==> src/rtl/risc_pkg.sv <==
// Shared constants for the 16-bit RISC issue controller.
// Covers opcodes, instruction field slices, FSM state codes and opcode classes.
package risc_pkg;

   localparam logic [3:0] OP_ADD  = 4'd0;
   localparam logic [3:0] OP_SUB  = 4'd1;
   localparam logic [3:0] OP_AND  = 4'd2;
   localparam logic [3:0] OP_OR   = 4'd3;
   localparam logic [3:0] OP_XOR  = 4'd4;
   localparam logic [3:0] OP_SLL  = 4'd5;
   localparam logic [3:0] OP_SRL  = 4'd6;
   localparam logic [3:0] OP_MUL  = 4'd7;
   localparam logic [3:0] OP_NOP  = 4'd8;
   localparam logic [3:0] OP_HALT = 4'd15;

   localparam int OPC_HI = 15;
   localparam int OPC_LO = 12;
   localparam int RD_HI  = 11;
   localparam int RD_LO  = 8;
   localparam int RS1_HI = 7;
   localparam int RS1_LO = 4;
   localparam int RS2_HI = 3;
   localparam int RS2_LO = 0;

   localparam logic [2:0] S_IDLE     = 3'd0;
   localparam logic [2:0] S_DECODE   = 3'd1;
   localparam logic [2:0] S_EXEC     = 3'd2;
   localparam logic [2:0] S_WAIT_MUL = 3'd3;
   localparam logic [2:0] S_WB       = 3'd4;
   localparam logic [2:0] S_HALTED   = 3'd5;

   typedef enum logic [2:0] {
      CLS_ALU     = 3'd0,
      CLS_MUL     = 3'd1,
      CLS_NOP     = 3'd2,
      CLS_HALT    = 3'd3,
      CLS_ILLEGAL = 3'd4
   } op_class_e;

endpackage

==> src/rtl/risc_op_decode.sv <==
// Combinational opcode classifier: maps a 4-bit opcode to its execution class.
module risc_op_decode
   import risc_pkg::*;
(
   input  logic [3:0] opcode,
   output logic [2:0] op_class
);

   always_comb begin
      op_class = CLS_ILLEGAL;
      case (opcode)
         OP_ADD, OP_SUB, OP_AND, OP_OR,
         OP_XOR, OP_SLL, OP_SRL:           op_class = CLS_ALU;
         OP_MUL:                           op_class = CLS_MUL;
         OP_NOP:                           op_class = CLS_NOP;
         OP_HALT:                          op_class = CLS_HALT;
         default:                          op_class = CLS_ILLEGAL;
      endcase
   end

endmodule

==> src/rtl/risc_issue_ctrl.sv <==
// Multi-cycle issue sequencer: accepts one instruction, walks it through
// DECODE/EXEC/(WAIT_MUL)/WB and drives register-file and ALU controls.
module risc_issue_ctrl
   import risc_pkg::*;
#(
   parameter int MUL_CYCLES = 4,
   parameter int CNT_W      = 16
) (
   input  logic             clk,
   input  logic             rst,
   input  logic             instr_valid,
   input  logic [15:0]      instruction,
   output logic             instr_ready,
   output logic [3:0]       rf_raddr_a,
   output logic [3:0]       rf_raddr_b,
   output logic [3:0]       alu_op,
   output logic             alu_start,
   output logic             rf_we,
   output logic [3:0]       rf_waddr,
   output logic             busy,
   output logic             illegal,
   output logic             halted,
   output logic [CNT_W-1:0] retired_count
);

   // EXEC accounts for one MUL cycle, and WAIT_MUL exits on the cycle the counter reads zero.
   localparam logic [3:0] MUL_LOAD = 4'(MUL_CYCLES - 2);

   logic [2:0]  state;
   logic [15:0] ir;
   logic [3:0]  mcnt;
   logic [2:0]  cls;
   logic [3:0]  ir_rd;

   risc_op_decode u_dec (
      .opcode   (ir[OPC_HI:OPC_LO]),
      .op_class (cls)
   );

   assign ir_rd = ir[RD_HI:RD_LO];

   always_ff @(posedge clk) begin
      if (rst) begin
         state         <= S_IDLE;
         ir            <= '0;
         mcnt          <= '0;
         retired_count <= '0;
      end else begin
         case (state)
            S_IDLE: begin
               if (instr_valid) begin
                  ir    <= instruction;
                  state <= S_DECODE;
               end
            end
            S_DECODE: begin
               case (cls)
                  CLS_ALU, CLS_MUL: state <= S_EXEC;
                  CLS_NOP: begin
                     state         <= S_IDLE;
                     retired_count <= retired_count + CNT_W'(1);
                  end
                  CLS_HALT: begin
                     state         <= S_HALTED;
                     retired_count <= retired_count + CNT_W'(1);
                  end
                  default: state <= S_IDLE;
               endcase
            end
            S_EXEC: begin
               if (cls == CLS_MUL) begin
                  mcnt  <= MUL_LOAD;
                  state <= S_WAIT_MUL;
               end else begin
                  state <= S_WB;
               end
            end
            S_WAIT_MUL: begin
               if (mcnt == 4'd0) state <= S_WB;
               else              mcnt  <= mcnt - 4'd1;
            end
            S_WB: begin
               // R0 writes are suppressed on rf_we but still count as retired.
               retired_count <= retired_count + CNT_W'(1);
               state         <= S_IDLE;
            end
            S_HALTED: state <= S_HALTED;
            default:  state <= S_IDLE;
         endcase
      end
   end

   // Everything below is decoded from state and IR only; no path from instruction.
   assign busy        = (state == S_DECODE) || (state == S_EXEC) ||
                        (state == S_WAIT_MUL) || (state == S_WB);
   assign instr_ready = (state == S_IDLE) && !rst;
   assign halted      = (state == S_HALTED);
   assign rf_raddr_a  = busy ? ir[RS1_HI:RS1_LO] : 4'h0;
   assign rf_raddr_b  = busy ? ir[RS2_HI:RS2_LO] : 4'h0;
   assign alu_op      = ((state == S_EXEC) || (state == S_WAIT_MUL)) ? ir[OPC_HI:OPC_LO] : 4'h0;
   assign alu_start   = (state == S_EXEC);
   assign rf_waddr    = (state == S_WB) ? ir_rd : 4'h0;
   assign rf_we       = (state == S_WB) && (ir_rd != 4'h0);
   assign illegal     = (state == S_DECODE) && (cls == CLS_ILLEGAL);

endmodule

==> config.mk <==
export PLATFORM = asap7
export DESIGN_NAME = risc_issue_ctrl
export DESIGN_NICKNAME = d
export VERILOG_FILES = /design/src/rtl/risc_pkg.sv /design/src/rtl/risc_op_decode.sv /design/src/rtl/risc_issue_ctrl.sv
export SDC_FILE = /design/constraint.sdc
export NUM_CORES = 1
export LEC_CHECK = 0
export ABC_CLOCK_PERIOD_IN_PS = 340
export BUFFER_PORTS_ARGS = -buffer_cell BUFx4_ASAP7_75t_R
export CELL_PAD_IN_SITES_DETAIL_PLACEMENT = 1
export CELL_PAD_IN_SITES_GLOBAL_PLACEMENT = 1
export CORE_MARGIN = 1.5
export CORE_UTILIZATION = 39
export CORNER = BC
export CTS_CLUSTER_SIZE = 14
export DETAILED_ROUTE_END_ITERATION = 10
export GPL_ROUTABILITY_DRIVEN = 0
export MAX_ROUTING_LAYER = M5
export PLACE_DENSITY = 0.88
export SYNTH_ARGS = -nofsm -noshare
export SYNTH_HDL_FRONTEND = slang
export SYNTH_SLANG_ARGS = --single-unit
==> constraint.sdc <==
# times in ps, capacitances in fF
create_clock -name clk -period 340 [get_ports clk]
set_clock_uncertainty 15 [all_clocks]
set_input_delay 68 -clock clk [delete_from_list [all_inputs] [get_ports clk]]
set_output_delay 68 -clock clk [all_outputs]
set_load 2 [all_outputs]
==> out/results.tsv, run 1 <==
stage	metric	value	unit
clocking	cts_resized	0	
power	p_int	332	µW
worst_setup_path	cpMaxStageDelayCell	DFFHQNx1	
sta	finalMaxSlewViolations	0	
worst_setup_path	critPathArrivalTime	208	ps
worst_setup_path	cp_max_fo	9	
worst_setup_path	cp-end-kind	primary output	
power	power_frac_comb	19.0	%
logic_synthesis	synth_top_cells_by_area	DFFHQNx1 38%, NOR2x1 8.5%, OA211x2 6.9%, NAND2x1 6.3%, INVx1 4.4%	
clocking	cts_tree	done	
clocking	cts.sinks	42	
die	pin_count	57	
layout	multiInputGateArea	17.0	µm²
sta	max-slew-margin-rel	74.7	%
logic_synthesis	syn-cell-area	31.9	µm²
logic_synthesis	ys_seq_elements	42	
logic_synthesis	post_synth.cell_area_avg	0.127	µm²
die	start_util	39.7	%
placement	dpl_cell_area	38.5	µm²
grt	grt_pass1_vias	2426	
sta	period_needed	291	ps
clocking	clockBufferDepth	2	
die	dieArea	145	µm²
placement	dpl.hpwl	554	µm
clocking	htreeDepth	2	
drt	drtIter0Drc	53	
worst_setup_path	start_kind	register	
worst_setup_path	crit_path_cell_trace	AND2x2 > XNOR2x2 > NOR2x1 > BUFx4	
logic_synthesis	ys_types	27	
die	fp.dieH	12.0	µm
sta	hold_viol	0	
worst_setup_path	cpLargestDelayFamily	flip-flops	
clocking	clk_pin_slew	30	ps
worst_setup_path	cp_slowest_stage_delay	66	ps
placement	dp_slack	94.2	ps
run_status	status	complete, no violations	
drt	first_pass_iters	2	
power	p_clk_share	33.5	%
logic_synthesis	syn_nets	271	
worst_setup_path	required	257	ps
power	p_sw	122	µW
sta	setup_slack	48.7	ps
layout	layout_common_cells	56 x BUFx4, 42 x DFFHQNx1, 32 x INVx1	
sta	tns	0	ps
drt	vias_per_cell	6.38	
die	core	80.4	µm²
drt	m4WireLength	72	µm
clocking	cts_hold_buf	0	
power	seqPwrFrac	47.6	%
drt	wl_m2	267	µm
clocking	numCtsBuffers	5	
logic_synthesis	synth_top_area_share	38.4	%
worst_setup_path	path_class	reg -> out	
clocking	worstSkewPairLatency	41	ps
sta	holdWs	25.0	ps
power	vdd_drop_max	3.13	mV
layout	syn_to_final_growth	24.3	%
grt	grt_use_total	7.84	%
die	placement_rows	33	
drt	vias	2368	
sta	tightest_slew	80.9	ps
min_path	hold_path_class	reg -> reg	
sta	max_freq	3430	MHz
sta	rsz0062_at_grt	false	
logic_synthesis	yosysTopAreaCell	DFFHQNx1	
grt	grt_pass1_wl	1.17	mm
logic_synthesis	ys_seq_area_share	38.4	%
clocking	cts-root-buf	BUFx2	
layout	design_area	39.7	µm²
grt	grt_overflow	0	
layout	antennaDiodeCount	0	
flow_run	drv_cap	0	
drt	finalWirelength	713	µm
placement	port_buffers	56	
logic_synthesis	ys_warn_count	1	
grt	grt_max_degree	29	
drt	ant_nets	0	
sta	min_period_over_period	85.7	%
drt	wl_per_cell	1.92	µm
worst_setup_path	cp.buffers_inverters	1	
power	power_density	11400	nW/µm²
sta	final-setup-viol-count	0	
clocking	cts_setup_buffers	0	
power	p_sw_share	26.8	%
layout	num-fill-cells	540	
power	leakage	0.0247	µW
layout	nets	323	
layout	layout-drive-gt1-share	38.4	%
layout	layout_commonest_cell	BUFx4	
drt	drcViolationCount	0	
logic_synthesis	synthCells	252	
layout	regArea	12.2	µm²
die	fp.dieW	12.0	µm
drt	wl_m3	360	µm
flip-flops by register name, indices dropped and copies added (netlist names):
register,flops
ir,16
mcnt,4
retired_count,16
state,3
u_dec.op_class,3
power by group through the flow:
stage	Combinational, µW	Clock (µW)	Sequential [µW]
floorplan	70.2	0	219
global placement	85.4	0	223
detailed placement	86.5	0	223
CTS	86.9	152	216
global route	90.7	157	217
finish	86.3	152	216
final timing paths:
kind | cells after the start | slack (ps) | from | endpoint
min | 1 | 25 | retired_count[13]$_SDFFE_PP0P_ | retired_count[13]$_SDFFE_PP0P_
min reg2reg | 1 | 25 | retired_count[13]$_SDFFE_PP0P_ | retired_count[13]$_SDFFE_PP0P_
max reg2reg | 5 | 110 | state[2]$_SDFFE_PP0P_ | retired_count[6]$_SDFFE_PP0P_
max | 4 | 49 | state[0]$_SDFFE_PP0P_ | rf_raddr_b[2]
stage by stage:
stage / total power [µW] / util, % / cells
2_1_floorplan: 289 / - / 252
3_3_place_gp: 308 / 48.0 / 363
3_5_place_dp: 310 / 48.0 / 363
4_1_cts: 455 / 49.4 / 371
5_1_grt: 464 / 49.4 / 371
6_report: 454 / 49.4 / 371
routing by layer:
layer  vias up  GRT usage [%]  share of wire (%)
M1         974              -                  -
M2        1251           11.9                 37
M3         121           12.5                 50
M4          22           3.65                 10
M5           0           1.17                1.8
M6           0              -                  0
M7           -              -                  0
synthesized netlist by cell type:
cell / instances
AND5x1: 8
OA21x2: 7
NOR2x1: 31
AND3x2: 5
AO211x2: 1
BUFx4f: 1
OR3x1: 10
AND4x1: 5
BUFx2: 9
DFFHQNx1: 42
AO21x1: 13
AOI21x1: 5
OAI21x1: 3
AOI211x1: 1
XNOR2x2: 2
AO31x2: 5
OR2x2: 3
INVx1: 32
OR5x1: 4
NAND2x1: 23
OA211x2: 19
AND3x1: 8
BUFx6f: 3
AND2x2: 5
AND4x2: 3
INVx5: 1
OR4x1: 3
cell type report:
class	instances	share of cell area, %
multi-input combinational	164	42.8
sequential	42	30.9
clock buffer	8	2.90
timing repair buffer	58	14.8
tap	66	4.85
inverter	33	3.78
cell families after synthesis:
| logic type | Yosys count | synth area share [%] |
|---|---|---|
| AOI/OAI and AO/OA | 54 | 20.6 |
| xor gates and xnor gates | 2 | 1.00 |
| buffers and inverters | 46 | 8.49 |
| DFF | 42 | 38.4 |
| and+or+nand+nor | 108 | 31.6 |
No activity file was read; power rests on OpenSTA's default activity.
==> run 2, diff against run 1 <==
--- a/constraint.sdc
+++ b/constraint.sdc
@@ -5,2 +5,2 @@
 set_output_delay 68 -clock clk [all_outputs]
-set_load 2 [all_outputs]
+set_load 10 [all_outputs]
==> run 2 against run 1 <==
Compared with the run above:
- count of clock-buffer cells in the layout did not move
- maximum frequency fell by 2.3%
- final cell count did not move
- setup slack got worse by 6.9 ps
- utilization fell by 0.45 points
- die area did not move
- sequential share of layout area rose by 0.29 points
- critical endpoint is now rf_raddr_a[0]
==> out/results.tsv, run 2 (synthesis gave the netlist of run 1 again) <==
stage	metric	value	unit	change
sta	final-setup-viol-count	0		unchanged
clocking	numCtsBuffers	5		unchanged
drt	ant_nets	0		unchanged
drt	finalWirelength	697	µm	-2.2%
sta	setup_slack	41.7	ps	-6.91 ps
sta	tightest_slew	81.3	ps	+0.337 ps
sta	period_needed	298	ps	+6.91 ps
sta	min_period_over_period	87.7	%	+2.0 points
layout	syn_to_final_growth	23.2	%	
clocking	worstSkewPairLatency	40	ps	about the same
drt	vias	2354		-0.59%
power	leakage	0.0243	µW	-1.7%
layout	regArea	12.2	µm²	unchanged
layout	num-fill-cells	558		+3.3%
clocking	cts_hold_buf	0		unchanged
layout	design_area	39.3	µm²	-0.92%
die	dieArea	145	µm²	unchanged
min_path	hold_path.startpoint	retired_count[13]$_SDFFE_PP0P_		
die	core	80.4	µm²	unchanged
die	start_util	39.7	%	unchanged
grt	grt_use_total	7.70	%	-0.15 points
worst_setup_path	critPathArrivalTime	215	ps	+7 ps
drt	vias_per_cell	6.35		-0.59%
min_path	hold_path_class	reg -> reg		
clocking	clk_pin_slew	29	ps	about the same
worst_setup_path	start_kind	register		
sta	finalMaxSlewViolations	0		unchanged
clocking	cts.sinks	42		unchanged
layout	layout-drive-gt1-share	38.4	%	unchanged
die	fp.dieH	12.0	µm	unchanged
layout	antennaDiodeCount	0		unchanged
placement	dpl_cell_area	38.5	µm²	unchanged
sta	rsz0062_at_grt	false		
worst_setup_path	rr_startpoint	state[2]$_SDFFE_PP0P_		
clocking	clockBufferDepth	2		unchanged
drt	drcViolationCount	0		unchanged
worst_setup_path	cp_max_fo	9		unchanged
layout	layout_commonest_cell	BUFx4		
grt	grt_max_degree	35		+21%
clocking	cts-root-buf	BUFx2		
clocking	cts_resized	0		unchanged
worst_setup_path	required	257	ps	about the same
power	vdd_drop_max	2.34	mV	-25%
layout	multiInputGateArea	17.0	µm²	unchanged
clocking	cts_tree	done		
drt	wl_m2	268	µm	+0.37%
drt	drtIter0Drc	45		-15%
run_status	status	complete, no violations		
die	pin_count	57		unchanged
worst_setup_path	path_class	reg -> out		
sta	tns	0	ps	unchanged
clocking	htreeDepth	2		unchanged
power	power_density	11000	nW/µm²	-4.1%
drt	wl_m3	325	µm	-9.7%
grt	grt_overflow	0		unchanged
sta	max_freq	3350	MHz	-2.3%
drt	wl_per_cell	1.88	µm	-2.2%
worst_setup_path	crit_path_start	state[0]$_SDFFE_PP0P_		
placement	port_buffers	56		unchanged
clocking	cts_setup_buffers	0		unchanged
sta	max-slew-margin-rel	74.6	%	-0.11 points
grt	grt_pass1_vias	2405		-0.87%
layout	top_regs	ir (16), retired_count (16), mcnt (4)		
worst_setup_path	cp-end-kind	primary output		
die	placement_rows	33		unchanged
drt	m4WireLength	76	µm	+5.6%
layout	layout_common_cells	56 x BUFx4, 42 x DFFHQNx1, 32 x INVx1		
drt	first_pass_iters	2		unchanged
placement	dpl.hpwl	537	µm	-3.1%
sta	holdWs	25.2	ps	+0.208 ps
die	fp.dieW	12.0	µm	unchanged
layout	nets	323		unchanged
sta	hold_viol	0		unchanged
placement	dp_slack	90.0	ps	-4.16 ps
flow_run	drv_cap	0		unchanged
grt	grt_pass1_wl	1.14	mm	-3.0%
==> run 2: changes by cell type in the layout (fill, tap and decap cells not counted) <==
cell    before  now
BUFx2        5    6
BUFx24       1    0
==> run 2: path summary, 6_finish.rpt <==
path,endpoint,slack (ps),cells after the start
max,rf_raddr_a[0],42,4
min,retired_count[13]$_SDFFE_PP0P_,25,1
max reg2reg,retired_count[6]$_SDFFE_PP0P_,111,5
min reg2reg,retired_count[13]$_SDFFE_PP0P_,25,1
==> run 2: worst max-delay path: stages, from the launching register on <==
cell and delay (ps):
DFFHQNx1 66, AND2x2 31, XNOR2x2 36, NOR2x1 12, BUFx4 27
==> run 2: final cells by class <==
cell class	count	area share (%)
flip-flops and latches	42	31.1
multi-input cells	164	43.2
clock buffers	8	2.00
inverters	33	3.82
well taps	66	4.89
repair buffers	58	15.0
==> run 2: power by group <==
part	internal [µW]	switching, µW
sequential	202	14.4
combinational	45.3	58.0
clock	50.6	62.0
==> run 2: metrics by stage <==
| stage | cells | power [µW] | utilization (%) |
|---|---|---|---|
| after floorplan | 252 | 306 | - |
| after global placement | 363 | 325 | 48.0 |
| after detailed placement | 363 | 327 | 48.0 |
| after CTS | 371 | 433 | 48.9 |
| after global routing | 371 | 444 | 48.9 |
| final | 371 | 432 | 48.9 |
==> run 2: metal layers <==
layer  vias up  share of wire, %  GRT usage, %
M1         974                 -             -
M2        1247                38          12.0
M3         107                47          11.3
M4          26                11          3.70
M5           0               3.7          1.98
M6           0                 0             -
M7           -                 0             -
==> run 3, diff against run 2 <==
CORE_ASPECT_RATIO = 2   (was default)
==> run 3 against run 2 <==
Compared with the run above:
- critical path depth unchanged
- routed wire length grew 4.6%
- register-to-register slack gained 2 ps
- final cell count increased by 7.0%
- sequential power about the same
- sequential share of layout area fell by 0.69 points
- sequential cell count is the same
- first-iteration DRC count rose by 2.2%
- die area grew 2.3%
- maximum frequency grew 0.48%
- clock power rose by 12%
- largest cell class unchanged
- largest power group unchanged
==> out/results.tsv, run 3 (synthesis gave the netlist of run 1 again) <==
stage	metric	value	unit	change
sta	tightest_slew	76.4	ps	-4.89 ps
die	placement_rows	46		+39%
worst_setup_path	critPathArrivalTime	214	ps	about the same
worst_setup_path	crit_path_cell_trace	AND2x2 > XNOR2x2 > NOR2x1 > BUFx4		
worst_setup_path	cp_max_fo	9		unchanged
layout	regArea	12.2	µm²	unchanged
clocking	cts_setup_buffers	0		unchanged
placement	dp.cells	389		+7.2%
placement	dpl_cell_area	39.3	µm²	+2.0%
grt	grt_pass1_vias	2506		+4.2%
layout	nets	323		unchanged
worst_setup_path	reg2reg_slack	113	ps	+2 ps
power	p_sw	137	µW	+2.1%
clocking	numCtsBuffers	5		unchanged
min_path	hold_path_class	reg -> reg		
die	start_util	40.3	%	+0.61 points
worst_setup_path	rr_startpoint	state[0]$_SDFFE_PP0P_		
die	dieArea	148	µm²	+2.3%
sta	holdWs	24.5	ps	-0.705 ps
layout	num-fill-cells	561		+0.54%
power	seqPwrFrac	48.6	%	-1.4 points
die	fp.dieH	15.8	µm	+31%
layout	layout_common_cells	61 x BUFx4, 42 x DFFHQNx1, 32 x INVx1		
worst_setup_path	cp.buffers_inverters	1		unchanged
min_path	hold_end	retired_count[13]$_SDFFE_PP0P_		
layout	top_regs	ir (16), retired_count (16), mcnt (4)		
layout	multiInputGateArea	17.0	µm²	unchanged
drt	ant_nets	0		unchanged
run_status	status	complete, no violations		
grt	grt_max_degree	33		-5.7%
worst_setup_path	cpLargestDelayFamily	flip-flops		
clocking	worstSkewPairLatency	43	ps	+3 ps
clocking	cts-root-buf	BUFx4		
drt	drcViolationCount	0		unchanged
sta	max_freq	3370	MHz	+0.48%
placement	dpl.hpwl	576	µm	+7.3%
power	p_clk_share	28.3	%	+2.2 points
worst_setup_path	path_class	reg -> out		
power	power_density	11100	nW/µm²	+0.85%
clocking	cts_tree	done		
drt	first_pass_iters	3		+1
min_path	hold_path.startpoint	retired_count[13]$_SDFFE_PP0P_		
sta	final-setup-viol-count	0		unchanged
clocking	cts.sinks	42		unchanged
layout	antennaDiodeCount	0		unchanged
drt	drtIter0Drc	46		+2.2%
sta	min_period_over_period	87.3	%	-0.42 points
worst_setup_path	cp_slowest_stage_delay	64	ps	-2 ps
worst_setup_path	r2r_end	ir[6]$_SDFFE_PP0P_		
placement	port_buffers	56		unchanged
sta	hold_viol	0		unchanged
power	power_frac_comb	23.1	%	-0.8 points
power	p_int	308	µW	+3.6%
power	vdd_drop_max	2.26	mV	-3.2%
layout	design_area	40.2	µm²	+2.3%
clocking	clk_pin_slew	20	ps	-10 ps
power	p_sw_share	30.8	%	-0.32 points
drt	vias_per_cell	5.96		-6.0%
drt	vias	2368		+0.59%
drt	wl_per_cell	1.84	µm	-2.3%
clocking	htreeDepth	2		unchanged
worst_setup_path	cpMaxStageDelayCell	DFFHQNx1		
grt	grt_use_total	8.02	%	+0.33 points
power	leakage	0.0245	µW	+0.65%
clocking	clockBufferDepth	2		unchanged
die	pin_count	57		unchanged
layout	instances_no_fill	397		+7.0%
flow_run	drv_cap	0		unchanged
sta	finalMaxSlewViolations	0		unchanged
sta	rsz0062_at_grt	false		
layout	layout_commonest_cell	BUFx4		
worst_setup_path	cp-end-kind	primary output		
layout	layout-drive-gt1-share	38.4	%	unchanged
worst_setup_path	worstRegToRegCells	5		unchanged
worst_setup_path	start_kind	register		
layout	syn_to_final_growth	25.9	%	
sta	tns	0	ps	unchanged
die	fp.dieW	9.40	µm	-22%
drt	finalWirelength	729	µm	+4.6%
die	core	79.1	µm²	-1.5%
sta	max-slew-margin-rel	76.1	%	+1.5 points
worst_setup_path	required	257	ps	about the same
grt	grt_pass1_wl	1.16	mm	+2.3%
clocking	cts_hold_buf	0		unchanged
sta	period_needed	297	ps	-1.41 ps
clocking	cts_resized	0		unchanged
power	total_power	445	µW	+3.1%
min_path	holdPathStages	1		unchanged
grt	grt_overflow	0		unchanged
run 3: cell types whose count changed in the layout (fill, tap and decap cells not counted):
cell,change
INVx5,+1
BUFx4,+5
BUFx4f,-1
BUFx2,-5
run 3: power by group through the flow:
| stage | Clock, µW | Sequential (µW) | Combinational (µW) |
|---|---|---|---|
| 2_1_floorplan | 0 | 219 | 86.8 |
| 3_3_place_gp | 0 | 223 | 102 |
| 3_5_place_dp | 0 | 223 | 104 |
| 4_1_cts | 127 | 216 | 104 |
| 5_1_grt | 133 | 217 | 107 |
| 6_report | 126 | 216 | 103 |
run 3: per-stage QoR:
stage	util, %	worst slack, ps
5_1_grt	50.8	35.0
4_1_cts	50.8	41.0
2_1_floorplan	-	109
3_5_place_dp	49.7	90.5
6_report	50.8	43.2
3_3_place_gp	49.7	93.2
run 3: layout make-up:
class                      count  share of cell area [%]
clock buffer                   7                    2.03
clock inverter                 1                   0.254
inverter                      33                    3.73
multi-input combinational    164                    42.2
sequential                    42                    30.5
tap                           92                    6.67
timing repair buffer          58                    14.6
run 3: worst max path at each step:
stage,to,depth (start not counted),startpoint,slack [ps]
6_report,rf_raddr_a[1],4,state[0]$_SDFFE_PP0P_,43
5_1_grt,rf_raddr_b[1],4,state[0]$_SDFFE_PP0P_,35
4_1_cts,rf_raddr_a[1],4,state[0]$_SDFFE_PP0P_,41
3_5_place_dp,rf_raddr_a[1],4,state[0]$_SDFFE_PP0P_,90
3_3_place_gp,rf_raddr_a[3],4,state[0]$_SDFFE_PP0P_,93
2_1_floorplan,busy,4,state[1]$_SDFFE_PP0P_,109
run 3: metal layers:
layer / wire (µm) / up-vias / part of all wire (%) / GRT usage [%]
M1: - / 974 / - / -
M2: 232 / 1269 / 32 / 9.75
M3: 394 / 97 / 54 / 14.0
M4: 59 / 28 / 8.1 / 2.92
M5: 43 / 0 / 5.9 / 3.17
M6: 0 / 0 / 0 / -
M7: 0 / - / 0 / -
